===== src/rtl/sw_input_unpacker.sv =====
// Parses software byte-channel packets (4-byte header + payload) and repacks the
// payload into DATA_WIDTH-wide FrameLink frames on the channel named in the header.
module sw_input_unpacker #(
   parameter int DATA_WIDTH = 64,
   parameter int CHANNELS   = 2,
   localparam int BYTES     = DATA_WIDTH / 8,
   localparam int REM_W     = (BYTES > 1) ? $clog2(BYTES) : 1
) (
   input  logic                  CLK,
   input  logic                  RESET,
   input  logic [7:0]            IN_DATA,
   input  logic                  IN_VALID,
   output logic                  IN_READY,
   output logic [DATA_WIDTH-1:0] TX_DATA,
   output logic [REM_W-1:0]      TX_REM,
   output logic                  TX_SOF_N,
   output logic                  TX_EOF_N,
   output logic [CHANNELS-1:0]   TX_SRC_RDY_N,
   input  logic [CHANNELS-1:0]   TX_DST_RDY_N,
   output logic                  ERR_DROP,
   output logic [31:0]           DROP_CNT
);

   typedef enum logic [2:0] {
      HDR0, HDR1, HDR2, HDR3, COLLECT, EMIT, DISCARD
   } state_t;

   state_t                state;
   logic [7:0]            id_q;
   logic [7:0]            type_q;
   logic [7:0]            len_lo_q;
   logic [15:0]           remain_q;
   logic [REM_W-1:0]      lane_q;
   logic [DATA_WIDTH-1:0] word_q;
   logic                  first_q;
   logic                  last_q;

   logic                  accept;
   logic [15:0]           hdr_len;
   logic                  bad_hdr;
   logic                  last_byte;
   logic                  lane_full;
   logic                  dst_ok;
   logic [CHANNELS-1:0]   ch_mask;
   logic [DATA_WIDTH-1:0] word_next;

   assign IN_READY  = !RESET && (state != EMIT);
   assign accept    = IN_VALID && IN_READY;
   assign hdr_len   = {IN_DATA, len_lo_q};
   assign bad_hdr   = (id_q >= 8'(CHANNELS)) || (type_q != 8'h00);
   assign last_byte = (remain_q == 16'd1);
   assign lane_full = (lane_q == REM_W'(BYTES - 1));
   assign dst_ok    = |(ch_mask & ~TX_DST_RDY_N);

   // NOTE: every variable written here gets a default first so no latch is inferred.
   always_comb begin
      ch_mask = '0;
      for (int c = 0; c < CHANNELS; c++) begin
         ch_mask[c] = (id_q == 8'(c));
      end
      word_next = word_q;
      word_next[{lane_q, 3'b000} +: 8] = IN_DATA;
   end

   // NOTE: sequential state uses non-blocking assignments only, so all registers
   // see pre-edge values regardless of statement order.
   always_ff @(posedge CLK) begin
      if (RESET) begin
         state        <= HDR0;
         id_q         <= '0;
         type_q       <= '0;
         len_lo_q     <= '0;
         remain_q     <= '0;
         lane_q       <= '0;
         word_q       <= '0;
         first_q      <= 1'b0;
         last_q       <= 1'b0;
         TX_DATA      <= '0;
         TX_REM       <= '0;
         TX_SOF_N     <= 1'b1;
         TX_EOF_N     <= 1'b1;
         TX_SRC_RDY_N <= '1;
         ERR_DROP     <= 1'b0;
         DROP_CNT     <= '0;
      end else begin
         ERR_DROP <= 1'b0;
         unique case (state)
            HDR0: if (accept) begin
               id_q  <= IN_DATA;
               state <= HDR1;
            end
            HDR1: if (accept) begin
               type_q <= IN_DATA;
               state  <= HDR2;
            end
            HDR2: if (accept) begin
               len_lo_q <= IN_DATA;
               state    <= HDR3;
            end
            HDR3: if (accept) begin
               remain_q <= hdr_len;
               if (bad_hdr) begin
                  ERR_DROP <= 1'b1;
                  if (DROP_CNT != '1) DROP_CNT <= DROP_CNT + 32'd1;
                  state <= (hdr_len != 16'd0) ? DISCARD : HDR0;
               end else if (hdr_len == 16'd0) begin
                  state <= HDR0;
               end else begin
                  lane_q  <= '0;
                  word_q  <= '0;
                  first_q <= 1'b1;
                  state   <= COLLECT;
               end
            end
            COLLECT: if (accept) begin
               remain_q <= remain_q - 16'd1;
               if (lane_full || last_byte) begin
                  // Lane index of the closing byte is exactly the REM of this word.
                  TX_DATA      <= word_next;
                  TX_REM       <= lane_q;
                  TX_SOF_N     <= ~first_q;
                  TX_EOF_N     <= ~last_byte;
                  TX_SRC_RDY_N <= ~ch_mask;
                  last_q       <= last_byte;
                  state        <= EMIT;
               end else begin
                  word_q <= word_next;
                  lane_q <= lane_q + REM_W'(1);
               end
            end
            EMIT: if (dst_ok) begin
               TX_SRC_RDY_N <= '1;
               TX_SOF_N     <= 1'b1;
               TX_EOF_N     <= 1'b1;
               first_q      <= 1'b0;
               lane_q       <= '0;
               word_q       <= '0;
               state        <= last_q ? HDR0 : COLLECT;
            end
            DISCARD: if (accept) begin
               remain_q <= remain_q - 16'd1;
               if (last_byte) state <= HDR0;
            end
            default: state <= HDR0;
         endcase
      end
   end

endmodule


===== config.mk =====
export PLATFORM = asap7
export DESIGN_NAME = sw_input_unpacker
export DESIGN_NICKNAME = d
export VERILOG_FILES = /design/src/rtl/sw_input_unpacker.sv
export SDC_FILE = /design/constraint.sdc
export NUM_CORES = 1
export LEC_CHECK = 0
export BUFFER_PORTS_ARGS = -buffer_cell BUFx2_ASAP7_75t_R
export CAP_MARGIN = 15
export CORE_ASPECT_RATIO = 0.75
export CORE_MARGIN = 1
export CORE_UTILIZATION = 53
export CORNER = BC
export CTS_CLUSTER_SIZE = 25
export DETAILED_ROUTE_END_ITERATION = 12
export HOLD_SLACK_MARGIN = 3.0
export PLACE_DENSITY = 0.74
export RECOVER_POWER = 50
export SLEW_MARGIN = 20
export SYNTH_ARGS = -nofsm -noshare
export SYNTH_HDL_FRONTEND = slang
export SYNTH_SLANG_ARGS = --single-unit

===== constraint.sdc =====
# times in ps, capacitances in fF
create_clock -name CLK -period 325 [get_ports CLK]
set_input_delay 32.5 -clock CLK [delete_from_list [all_inputs] [get_ports CLK]]
set_output_delay 32.5 -clock CLK [all_outputs]
set_load 2 [all_outputs]

==> out/results.tsv, run 1 <==
stage	metric	value	unit
detailed_routing	vias per cell	7.95	
cells_and_area	n_diodes	0	
cts	clock-pin slew on the worst setup and hold paths	12	ps
pwr	Pint	1.55	mW
logic_synthesis	synthesized area	165	um^2
detailed_routing	Wirelength per Cell	2.30	um
floorplanning	initial core utilization	0.538	
logic_synthesis	Top FF cell, synth	DFFHQNx1	
detailed_routing	Post-Route WL	3510	um
setup_path	Critical path origin	state[1]	
hold_path	Hold Path Class	in -> reg	
setup_path	Worst Path Required	388	ps
cts	setup repair bufs after CTS	0	
cells_and_area	fill count	1653	
placement	HPWL after detailed placement	2230	um
cts	CTS tree	done	
cts	Worst-Skew Late Latency	72	ps
floorplanning	chip height	17.3	um
setup_path	CP max FO	65	
cells_and_area	fin util	0.574	
detailed_routing	DR pass1 iterations	4	
placement	placed cell areas	170	um^2
logic_synthesis	syn avg cell area	0.123	um^2
timing	final hold violations	0	
placement	placed insts	1476	
setup_path	Worst setup endpoint	TX_REM[0]	
pwr	NetSw	0.516	mW
logic_synthesis	Post-synth ARST share	0	
pwr	Pleak	121	nW
placement	Buffers on Ports	117	
timing	Highest Clock Rate	3400	MHz
cts	CTS root buf	BUFx4	
timing	clock period minus worst slack	295	ps
cells_and_area	FF+latch area	63.0	um^2
pwr	Max IR drop VDD	4140	uV
cells_and_area	final non-filler cell total	1526	
grt	global-route wire length before repair	5540	um
pwr	Sw Ratio	0.250	
cells_and_area	Final nets	1413	
logic_synthesis	most common cell in the netlist	DFFHQNx1	
setup_path	R2R setup slack	30	ps
floorplanning	Die W	22.4	um
setup_path	crit-path cells	NAND2x1 > NOR2x1 > BUFx3 > AND3x2 > BUFx6f > OA211x2	
logic_synthesis	simple-gate area share of the yosys netlist	0.246	
grt	vias in the first global route	10800	
detailed_routing	Remaining DRCs	0	
setup_path	Worst Setup End Kind	flip-flop	
pwr	total power	2.06	mW
status	status	finished, final reports clean	
logic_synthesis	Compound-Gate Fraction of Synth Area	0.269	
timing	RSZ-0062 raised after global routing	no	
cts	total CTS buffers	25	
detailed_routing	via count	12100	
placement	RePlAce Congestion	0.580	
cells_and_area	share of layout cells above drive strength 1	0.386	
setup_path	Setup Crit Path Kind	reg -> reg	
cells_and_area	Final Instance Area	176	um^2
setup_path	reg2reg start	state[1]	
grt	GRT Util Overall	0.107	
logic_synthesis	flops & latches, synth	216	
setup_path	Slowest cell on crit path	DFFHQNx1	
cells_and_area	area of the multi-input gates	86.2	um^2
timing	fin crit share	0.906	
logic_synthesis	Yosys cell types	40	
logic_synthesis	area leader, netlist	DFFHQNx1	
cts	hold_buf cts	9	
grt	largest net degree at the start of global routing	138	
logic_synthesis	synth cell count leaders	DFFHQNx1 (216), OA211x2 (165), INVx1 (151)	
timing	Setup TNS Final	0	ps
floorplanning	Core Region	307	um^2
logic_synthesis	syn nets	1356	
floorplanning	Top Ports	118	
logic_synthesis	area share of fa/ha/maj cells after synthesis	0	
logic_synthesis	register area share after synthesis	0.382	
setup_path	Arrival @ worst endpoint	357	ps
timing	Slew Limit Fails	0	
cts	maximum buffer depth of the clock tree	3	
setup_path	CP peak stage delay	64	ps
logic_synthesis	top cells by area, synth	DFFHQNx1 (38%), OA211x2 (12%), NOR2x1 (6.6%)	
cts	post-CTS sizing	0	
pwr	Logic pwr share	0.111	
pwr	Flop pwr share	0.511	
timing	Layout Skew	5.21	ps
pwr	Power Dens Cells	11700	nW/um^2
timing	endpoints failing setup	0	
run	# Max-Cap Violations	0	
setup_path	Worst setup SP type	flip-flop	
logic_synthesis	Yosys top cell area share	0.382	
logic_synthesis	Ys Warns	1	
floorplanning	Rows	56	
timing	worst slew pin tran	172	ps
setup_path	R2R depth	6	
floorplanning	die area	387	um^2
cts	H-tree depth	1	
logic_synthesis	XOR/XNOR Fraction of Synth Area	0.00707	
cells_and_area	Synth-to-Final Area Change	6.84	%
detailed_routing	DR iter-0 viols	387	
cts	Num Clock Sinks	216	
pwr	clock network power share	0.378	
timing	Max transition margin	0.461	
detailed_routing	remaining antenna violation count after routing	0	
logic_synthesis	largest family of logic cells by synthesized area	compound AO/OA/AOI/OAI gates	
grt	grt ovf	0	
logic_synthesis	post-synthesis cell count	1343	
setup_path	reg-to-reg endpoint	TX_REM[0]	
[registers in the layout, indices dropped and copies added, names as in the netlist]
signal and cells:
TX_REM 3, TX_SOF_N 1, last_q 1, id_q 8, first_q 1, TX_EOF_N 1, DROP_CNT 32, type_q 8
ERR_DROP 1, TX_SRC_RDY_N 2, remain_q 16, TX_DATA 64, lane_q 3, state 3, len_lo_q 8, word_q 64
[per-stage QoR]
stage	setup slack [ps]	hold WS, ps
4_1_cts	47.3	6.04
6_report	30.5	8.64
3_5_place_dp	41.9	38.7
2_1_floorplan	85.4	34.5
3_3_place_gp	48.5	38.4
5_1_grt	25.5	5.16
[cell type report]
type | count | area share
multi-input combinational | 857 | 0.489
inverter | 151 | 0.0376
timing repair buffer | 149 | 0.0656
sequential | 216 | 0.357
tap | 112 | 0.0185
clock buffer | 40 | 0.0319
clock inverter | 1 | 0.000413
[worst max-delay path, delay by kind of cell, from the launching register on]
kind            cells  cell delay [ps]
simple gates        3               69
buf+inv             2               68
flops               1               64
compound gates      1               36
[logic make-up after synthesis]
kind of cell              after synthesis
and+or+nand+nor                       452
AOI/OAI and AO/OA                     398
buffers and inverters                 270
DFF                                   216
xor gates and xnor gates                7
[power groups by stage]
stage	Combinational, mW	Sequential [mW]	Clock, mW
after global routing	0.239	1.05	0.812
after detailed placement	0.225	1.09	0
after floorplan	0.213	1.08	0
after CTS	0.228	1.05	0.783
after global placement	0.223	1.09	0
final	0.229	1.05	0.779
[per-layer routing]
metal / vias to the layer above / track usage / part of all wire / wire length [um]
M7: - / 0 / 0 / 0
M6: 0 / 0 / 0 / 0
M5: 2 / 0.0155 / 0.021 / 75
M4: 114 / 0.0364 / 0.12 / 427
M3: 797 / 0.193 / 0.44 / 1540
M2: 6556 / 0.280 / 0.42 / 1460
M1: 4658 / - / - / -
[cells in the final DEF (no fill, tap or decap), types with 4 or more instances in the layout]
cell / count
OR5x1: 7
OA21x2: 64
BUFx4f: 5
AND4x1: 10
AOI211x1: 4
AND3x1: 29
AO32x1: 9
OR2x2: 16
NAND2x1: 108
DFFHQNx1: 216
AND2x2: 94
INVx1: 150
AOI21x1: 9
AO21x1: 90
BUFx8: 22
OR3x1: 34
AND5x1: 4
OR4x1: 17
BUFx3: 13
OAI21x1: 24
OAI22x1: 21
BUFx6f: 7
XNOR2x2: 4
BUFx2: 138
NOR2x1: 124
OA211x2: 165
[worst min-delay path by stage]
stage,start,endpoint,cells past startpoint
4_1_cts,IN_DATA[1],len_lo_q[1],3
5_1_grt,TX_DST_RDY_N[1],first_q,6
2_1_floorplan,first_q,first_q,1
3_5_place_dp,DROP_CNT[13],DROP_CNT[13],1
6_report,TX_DST_RDY_N[1],first_q,6
3_3_place_gp,DROP_CNT[13],DROP_CNT[13],1
(Power assumes the default switching activity.)
==> run 2, diff against run 1 <==
--- a/config.mk
+++ b/config.mk
@@ -15,7 +15,7 @@
 export DETAILED_ROUTE_END_ITERATION = 12
 export HOLD_SLACK_MARGIN = 3.0
 export PLACE_DENSITY = 0.74
-export RECOVER_POWER = 50
+export RECOVER_POWER = 100
 export SLEW_MARGIN = 20
 export SYNTH_ARGS = -nofsm -noshare
 export SYNTH_HDL_FRONTEND = slang
==> constraint.sdc (replaced) <==
# times in ps, capacitances in fF
create_clock -name CLK -period 323 [get_ports CLK]
set_input_delay 32.3 -clock CLK [delete_from_list [all_inputs] [get_ports CLK]]
set_output_delay 32.3 -clock CLK [all_outputs]
set_load 2 [all_outputs]
==> run 2 against run 1 <==
Effect of this change: clock skew up 1.1 ps; combinational power about the same; via count about the same; total power up 8.9%; cell count up 0.52%; clock power up 22%; sequential share of layout area down 0.42 points; sequential cell count unchanged.
==> out/results.tsv, run 2 (same netlist as run 1, synthesis figures left out) <==
stage	metric	value	unit	change
floorplanning	Top Ports	118		unchanged
timing	hold slack final	7.04	ps	was 8.64 ps
run	# Max-Cap Violations	0		unchanged
cells_and_area	n_diodes	0		unchanged
cts	clock-pin slew on the worst setup and hold paths	13	ps	was 12 ps
timing	Max transition margin	0.585		was 0.461
placement	Place WS	40.4	ps	was 41.9 ps
timing	Highest Clock Rate	3370	MHz	was 3400 MHz
cts	maximum buffer depth of the clock tree	3		unchanged
cells_and_area	Top Registers	TX_DATA x64, word_q x64, DROP_CNT x32		unchanged
status	status	finished, final reports clean		unchanged
cells_and_area	Synth-to-Final Area Change	8.10	%	was 6.84%
cells_and_area	commonest cells after routing, fill and taps aside	DFFHQNx1 (216), OA211x2 (165), INVx1 (150), BUFx2 (136), NOR2x1 (124)		was DFFHQNx1 (216), OA211x2 (165), INVx1 (150), BUFx2 (138), NOR2x1 (124)
cts	post-CTS sizing	0		unchanged
floorplanning	Core Region	307	um^2	unchanged
detailed_routing	Post-Route WL	3540	um	was 3510 um
cts	setup repair bufs after CTS	0		unchanged
setup_path	Setup Crit Path Kind	reg -> reg		unchanged
timing	worst slew pin tran	133	ps	was 172 ps
detailed_routing	Remaining DRCs	0		unchanged
setup_path	Worst setup SP type	flip-flop		unchanged
detailed_routing	via count	12100		about the same
detailed_routing	remaining antenna violation count after routing	0		unchanged
detailed_routing	wl on M2	1490	um	was 1460 um
pwr	Pleak	123	nW	was 121 nW
timing	fin crit share	0.917		was 0.906
timing	Final Worst Setup Slack	26.7	ps	was 30.5 ps
setup_path	Worst Setup End Kind	flip-flop		unchanged
grt	largest net degree at the start of global routing	138		unchanged
hold_path	Hold Path Cell Cnt	6		unchanged
timing	Setup TNS Final	0	ps	unchanged
floorplanning	Die W	22.4	um	unchanged
placement	Buffers on Ports	117		unchanged
timing	endpoints failing setup	0		unchanged
cts	CTS root buf	BUFx4		unchanged
placement	RePlAce Congestion	0.575		was 0.580
floorplanning	initial core utilization	0.538		unchanged
grt	global-route wire length before repair	5530	um	was 5540 um
cells_and_area	Final nets	1417		was 1,413
cells_and_area	fill count	1601		was 1,653
placement	HPWL after detailed placement	2260	um	was 2230 um
cts	CTS tree	done		unchanged
detailed_routing	DR iter-0 viols	334		was 387
grt	GRT Util Overall	0.107		about the same
grt	vias in the first global route	10800		about the same
cts	H-tree depth	1		unchanged
floorplanning	Rows	56		unchanged
detailed_routing	M3 WL post-DR	1550	um	was 1540 um
cells_and_area	leading cell type in the layout, fill and taps excluded	DFFHQNx1		unchanged
setup_path	CP max FO	41		was 65
cts	Num Clock Sinks	216		unchanged
timing	clock period minus worst slack	296	ps	was 295 ps
timing	RSZ-0062 raised after global routing	no		unchanged
grt	grt ovf	0		unchanged
floorplanning	die area	387	um^2	unchanged
cts	Worst-Skew Late Latency	73	ps	was 72 ps
setup_path	R2R depth	7		was 6
detailed_routing	DR pass1 iterations	4		unchanged
timing	final hold violations	0		unchanged
cells_and_area	share of layout cells above drive strength 1	0.389		was 0.386
setup_path	Worst Path Required	384	ps	was 388 ps
timing	Layout Skew	6.29	ps	was 5.21 ps
cts	total CTS buffers	25		unchanged
detailed_routing	WL M4	421	um	was 427 um
detailed_routing	Wirelength per Cell	2.31	um	was 2.30 um
timing	Slew Limit Fails	0		unchanged
hold_path	Hold Path Class	in -> reg		unchanged
floorplanning	chip height	17.3	um	unchanged
pwr	Max IR drop VDD	3740	uV	was 4140 uV
setup_path	Arrival @ worst endpoint	357	ps	about the same
pwr	Power Dens Cells	12600	nW/um^2	was 11,700 nW/um^2
detailed_routing	vias per cell	7.91		was 7.95
==> run 2: what timing repair did <==
action / 4_1_cts / 5_1_grt
setup endpoints to repair: 0 / 0
hold buffers: 7 / 0
hold endpoints to repair: 15 / 0
==> run 2: path summary, 6_finish.rpt <==
path | slack, ps | startpoint | endpoint
worst max-delay path | 27 | state[1] | word_q[56]
worst min-delay path | 7 | TX_DST_RDY_N[1] | first_q
worst max register to register | 27 | state[1] | word_q[56]
worst min register to register | 38 | first_q | first_q
==> run 2: stage by stage <==
step / power [mW] / cells / utilization / cell area (um^2)
after detailed placement: 1.32 / 1481 / 0.555 / 170
after global routing: 2.30 / 1534 / 0.581 / 178
after CTS: 2.25 / 1533 / 0.581 / 178
after floorplan: 1.30 / 1343 / - / 165
after global placement: 1.32 / 1481 / 0.555 / 170
final: 2.24 / 1534 / 0.581 / 178
==> run 2: cell type report <==
type | count | area [um^2] | share of cell area
Sequential cell | 216 | 63.0 | 0.353
Timing Repair Buffer | 153 | 12.0 | 0.0674
Clock inverter | 1 | 0.0729 | 0.000409
Multi-Input combinational cell | 857 | 86.1 | 0.483
Clock buffer | 44 | 7.26 | 0.0407
Tap cell | 112 | 3.27 | 0.0183
Inverter | 151 | 6.63 | 0.0372
==> run 2: critical path, stage by stage (launching register included) <==
cell,delay [ps]
DFFHQNx1,64
INVx1,23
OR3x1,42
AO21x1,27
NAND2x1,16
BUFx2,51
OA211x2,35
AO21x1,12
==> run 2: routing by layer <==
layer	up-vias	part of all wire	global-route usage
M3	785	0.44	0.189
M2	6567	0.42	0.292
M1	4671	-	-
M5	0	0.021	0.0154
M4	109	0.12	0.0290
M7	-	0	0
M6	0	0	0
==> run 2: power breakdown <==
group,total [mW],leakage (nW),internal [mW],switching [mW]
Clock,0.954,6.37,0.574,0.380
Combinational,0.231,80.9,0.0935,0.137
Sequential,1.06,35.4,1.04,0.0209
Total,2.24,123,1.71,0.538
==> run 3, diff against run 2 <==
--- a/config.mk
+++ b/config.mk
@@ -14,7 +14,7 @@
 export CTS_CLUSTER_SIZE = 25
 export DETAILED_ROUTE_END_ITERATION = 12
 export HOLD_SLACK_MARGIN = 3.0
-export PLACE_DENSITY = 0.74
+export PLACE_DENSITY = 0.77
 export RECOVER_POWER = 100
 export SLEW_MARGIN = 20
 export SYNTH_ARGS = -nofsm -noshare
==> constraint.sdc (replaced) <==
# times in ps, capacitances in fF
create_clock -name CLK -period 240 [get_ports CLK]
set_input_delay 24 -clock CLK [delete_from_list [all_inputs] [get_ports CLK]]
set_output_delay 24 -clock CLK [all_outputs]
set_load 2 [all_outputs]
==> run 3 against run 2 <==
Effect of this change: the flow now finishes with violations (setup timing); sequential power rose by 34%; maximum frequency rose by 21%; via count rose by 3.8%; clock-buffer cell count fell by 1; critical endpoint is now TX_DATA[57]; largest power group unchanged.
==> out/results.tsv, run 3 (same netlist as run 1, synthesis figures left out) <==
stage	metric	value	unit	change
status	status	finished, violations left		was finished, final reports clean
status	failing checks	setup timing		
floorplanning	Core Region	307	um^2	unchanged
timing	Layout Skew	5.36	ps	was 6.29 ps
cells_and_area	area of the multi-input gates	86.2	um^2	was 86.1 um^2
detailed_routing	DR iter-0 viols	371		was 334
timing	final hold violations	0		unchanged
detailed_routing	Post-Route WL	3600	um	was 3540 um
cts	total CTS buffers	25		unchanged
pwr	total power	2.93	mW	was 2.24 mW
floorplanning	Top Ports	118		unchanged
timing	Final Worst Setup Slack	-4.77	ps	was 26.7 ps
setup_path	Critical path origin	state[0]		was state[1]
cells_and_area	Synth-to-Final Area Change	11.8	%	was 8.10%
cells_and_area	leading cell type in the layout, fill and taps excluded	DFFHQNx1		unchanged
cells_and_area	fin util	0.601		was 0.581
setup_path	Setup Crit Path Kind	reg -> reg		unchanged
setup_path	CP peak stage delay	51	ps	was 64 ps
grt	grt ovf	0		unchanged
timing	hold slack final	2.13	ps	was 7.04 ps
cts	Num Clock Sinks	216		unchanged
timing	Max transition margin	0.397		was 0.585
floorplanning	Rows	56		unchanged
pwr	Max IR drop VDD	5380	uV	was 3740 uV
cts	maximum buffer depth of the clock tree	3		unchanged
timing	fin crit share	1.02		was 0.917
setup_path	Slowest cell on crit path	DFFHQNx1		unchanged
grt	largest net degree at the start of global routing	110		was 138
setup_path	Worst Path Required	306	ps	was 384 ps
cells_and_area	n_diodes	0		unchanged
cells_and_area	fill count	1624		was 1,601
cells_and_area	commonest cells after routing, fill and taps aside	DFFHQNx1 (216), BUFx2 (170), OA211x2 (165), INVx1 (150), NOR2x1 (123)		was DFFHQNx1 (216), OA211x2 (165), INVx1 (150), BUFx2 (136), NOR2x1 (124)
hold_path	Hold Path Class	in -> reg		unchanged
floorplanning	chip height	17.3	um	unchanged
detailed_routing	Wirelength per Cell	2.23	um	was 2.31 um
hold_path	min-delay src	RESET		was TX_DST_RDY_N[1]
timing	endpoints failing setup	16		was 0
setup_path	CP delay by family, top	buffers and inverters		was compound AO/OA/AOI/OAI gates
floorplanning	Die W	22.4	um	unchanged
grt	GR M3 Demand/Resource	0.195		was 0.189
placement	Buffers on Ports	117		unchanged
grt	vias in the first global route	11100		was 10,800
setup_path	Worst setup SP type	flip-flop		unchanged
grt	GRT Util Overall	0.109		was 0.107
setup_path	Worst Setup End Kind	flip-flop		unchanged
grt	GR Util M2	0.288		was 0.292
cells_and_area	FF+latch area	63.0	um^2	unchanged
pwr	Power Dens Cells	15900	nW/um^2	was 12,600 nW/um^2
cts	CTS root buf	BUFx4		unchanged
cells_and_area	Final nets	1497		was 1,417
cts	CTS tree	done		unchanged
setup_path	reg2reg start	state[0]		was state[1]
timing	RSZ-0062 raised after global routing	no		unchanged
timing	clock period minus worst slack	245	ps	was 296 ps
cts	clock-pin slew on the worst setup and hold paths	13	ps	about the same
detailed_routing	vias per cell	7.81		was 7.91
detailed_routing	Remaining DRCs	0		unchanged
setup_path	CP max FO	37		was 41
grt	grt peak-use layer	M2		unchanged
timing	worst slew pin tran	193	ps	was 133 ps
cts	H-tree depth	1		unchanged
grt	global-route wire length before repair	5630	um	was 5530 um
grt	GR Util M4	0.0299		was 0.0290
detailed_routing	remaining antenna violation count after routing	0		unchanged
detailed_routing	DR pass1 iterations	4		unchanged
detailed_routing	via count	12600		was 12,100
cells_and_area	Top Registers	TX_DATA x64, word_q x64, DROP_CNT x32		unchanged
placement	HPWL after detailed placement	2350	um	was 2260 um
timing	Highest Clock Rate	4090	MHz	was 3370 MHz
run	# Max-Cap Violations	0		unchanged
setup_path	WP buf/inv	3		was 2
cts	Worst-Skew Late Latency	72	ps	was 73 ps
timing	Slew Limit Fails	0		unchanged
pwr	Pleak	132	nW	was 123 nW
placement	RePlAce Congestion	0.596		was 0.575
floorplanning	initial core utilization	0.538		unchanged
setup_path	crit-path cells	BUFx2 > NAND2x1 > NOR2x1 > BUFx3 > OA211x2 > INVx1 > OAI22x1 > AND2x2		was INVx1 > OR3x1 > AO21x1 > NAND2x1 > BUFx2 > OA211x2 > AO21x1
floorplanning	die area	387	um^2	unchanged
cells_and_area	share of layout cells above drive strength 1	0.423		was 0.389
setup_path	Arrival @ worst endpoint	311	ps	was 357 ps
run 3: cell count changes in the layout (fill, tap and decap cells not counted), sizes merged:
cell,change
BUF,+79
run 3: worst min-delay path, cell delays in order:
cell and delay [ps]:
BUFx2 15, BUFx3 32, AOI21x1 11
run 3: report_power, final:
group	leakage, nW	internal, mW	switching, mW
Sequential	35.4	1.40	0.0210
Combinational	91.0	0.148	0.201
Clock	5.45	0.663	0.498
run 3: metrics by stage:
| stage | setup slack (ps) | TNS, ps | std cells | area, um^2 |
|---|---|---|---|---|
| after floorplan | 0.388 | 0 | 1343 | 165 |
| after global placement | -0.699 | -0.699 | 1555 | 177 |
| after detailed placement | -2.51 | -4.76 | 1555 | 177 |
| after CTS | 6.73 | 0 | 1611 | 185 |
| after global routing | 0.0788 | 0 | 1613 | 185 |
| final | -4.77 | -40.0 | 1613 | 185 |
run 3: worst paths after layout:
kind	to	slack, ps	depth (start not counted)
min	DROP_CNT[31]	2	3
min reg2reg	first_q	39	1
max	TX_DATA[57]	-5	8
max reg2reg	TX_DATA[57]	-5	8
run 3: final cells by class:
cell class                 instances  share of cell area
inverter                         151              0.0359
clock buffer                      43              0.0348
multi-input combinational        857               0.467
timing repair buffer             233               0.103
clock inverter                     1            0.000395
tap                              112              0.0177
sequential                       216               0.341
run 3: timing repair:
| action | 4_1_cts | 5_1_grt |
|---|---|---|
| hold buffers | 11 | 0 |
| gates resized for setup | 0 | 5 |
| hold endpoints to repair | 25 | 0 |
| setup buffers | 1 | 2 |
| pin swaps | 1 | 2 |
| setup endpoints to repair | 2 | 43 |
run 3: routing by layer:
layer / part of all wire / routed length, um
M7: 0 / 0
M6: 0.00056 / 2
M5: 0.026 / 94
M4: 0.13 / 459
M3: 0.44 / 1600
M2: 0.40 / 1450
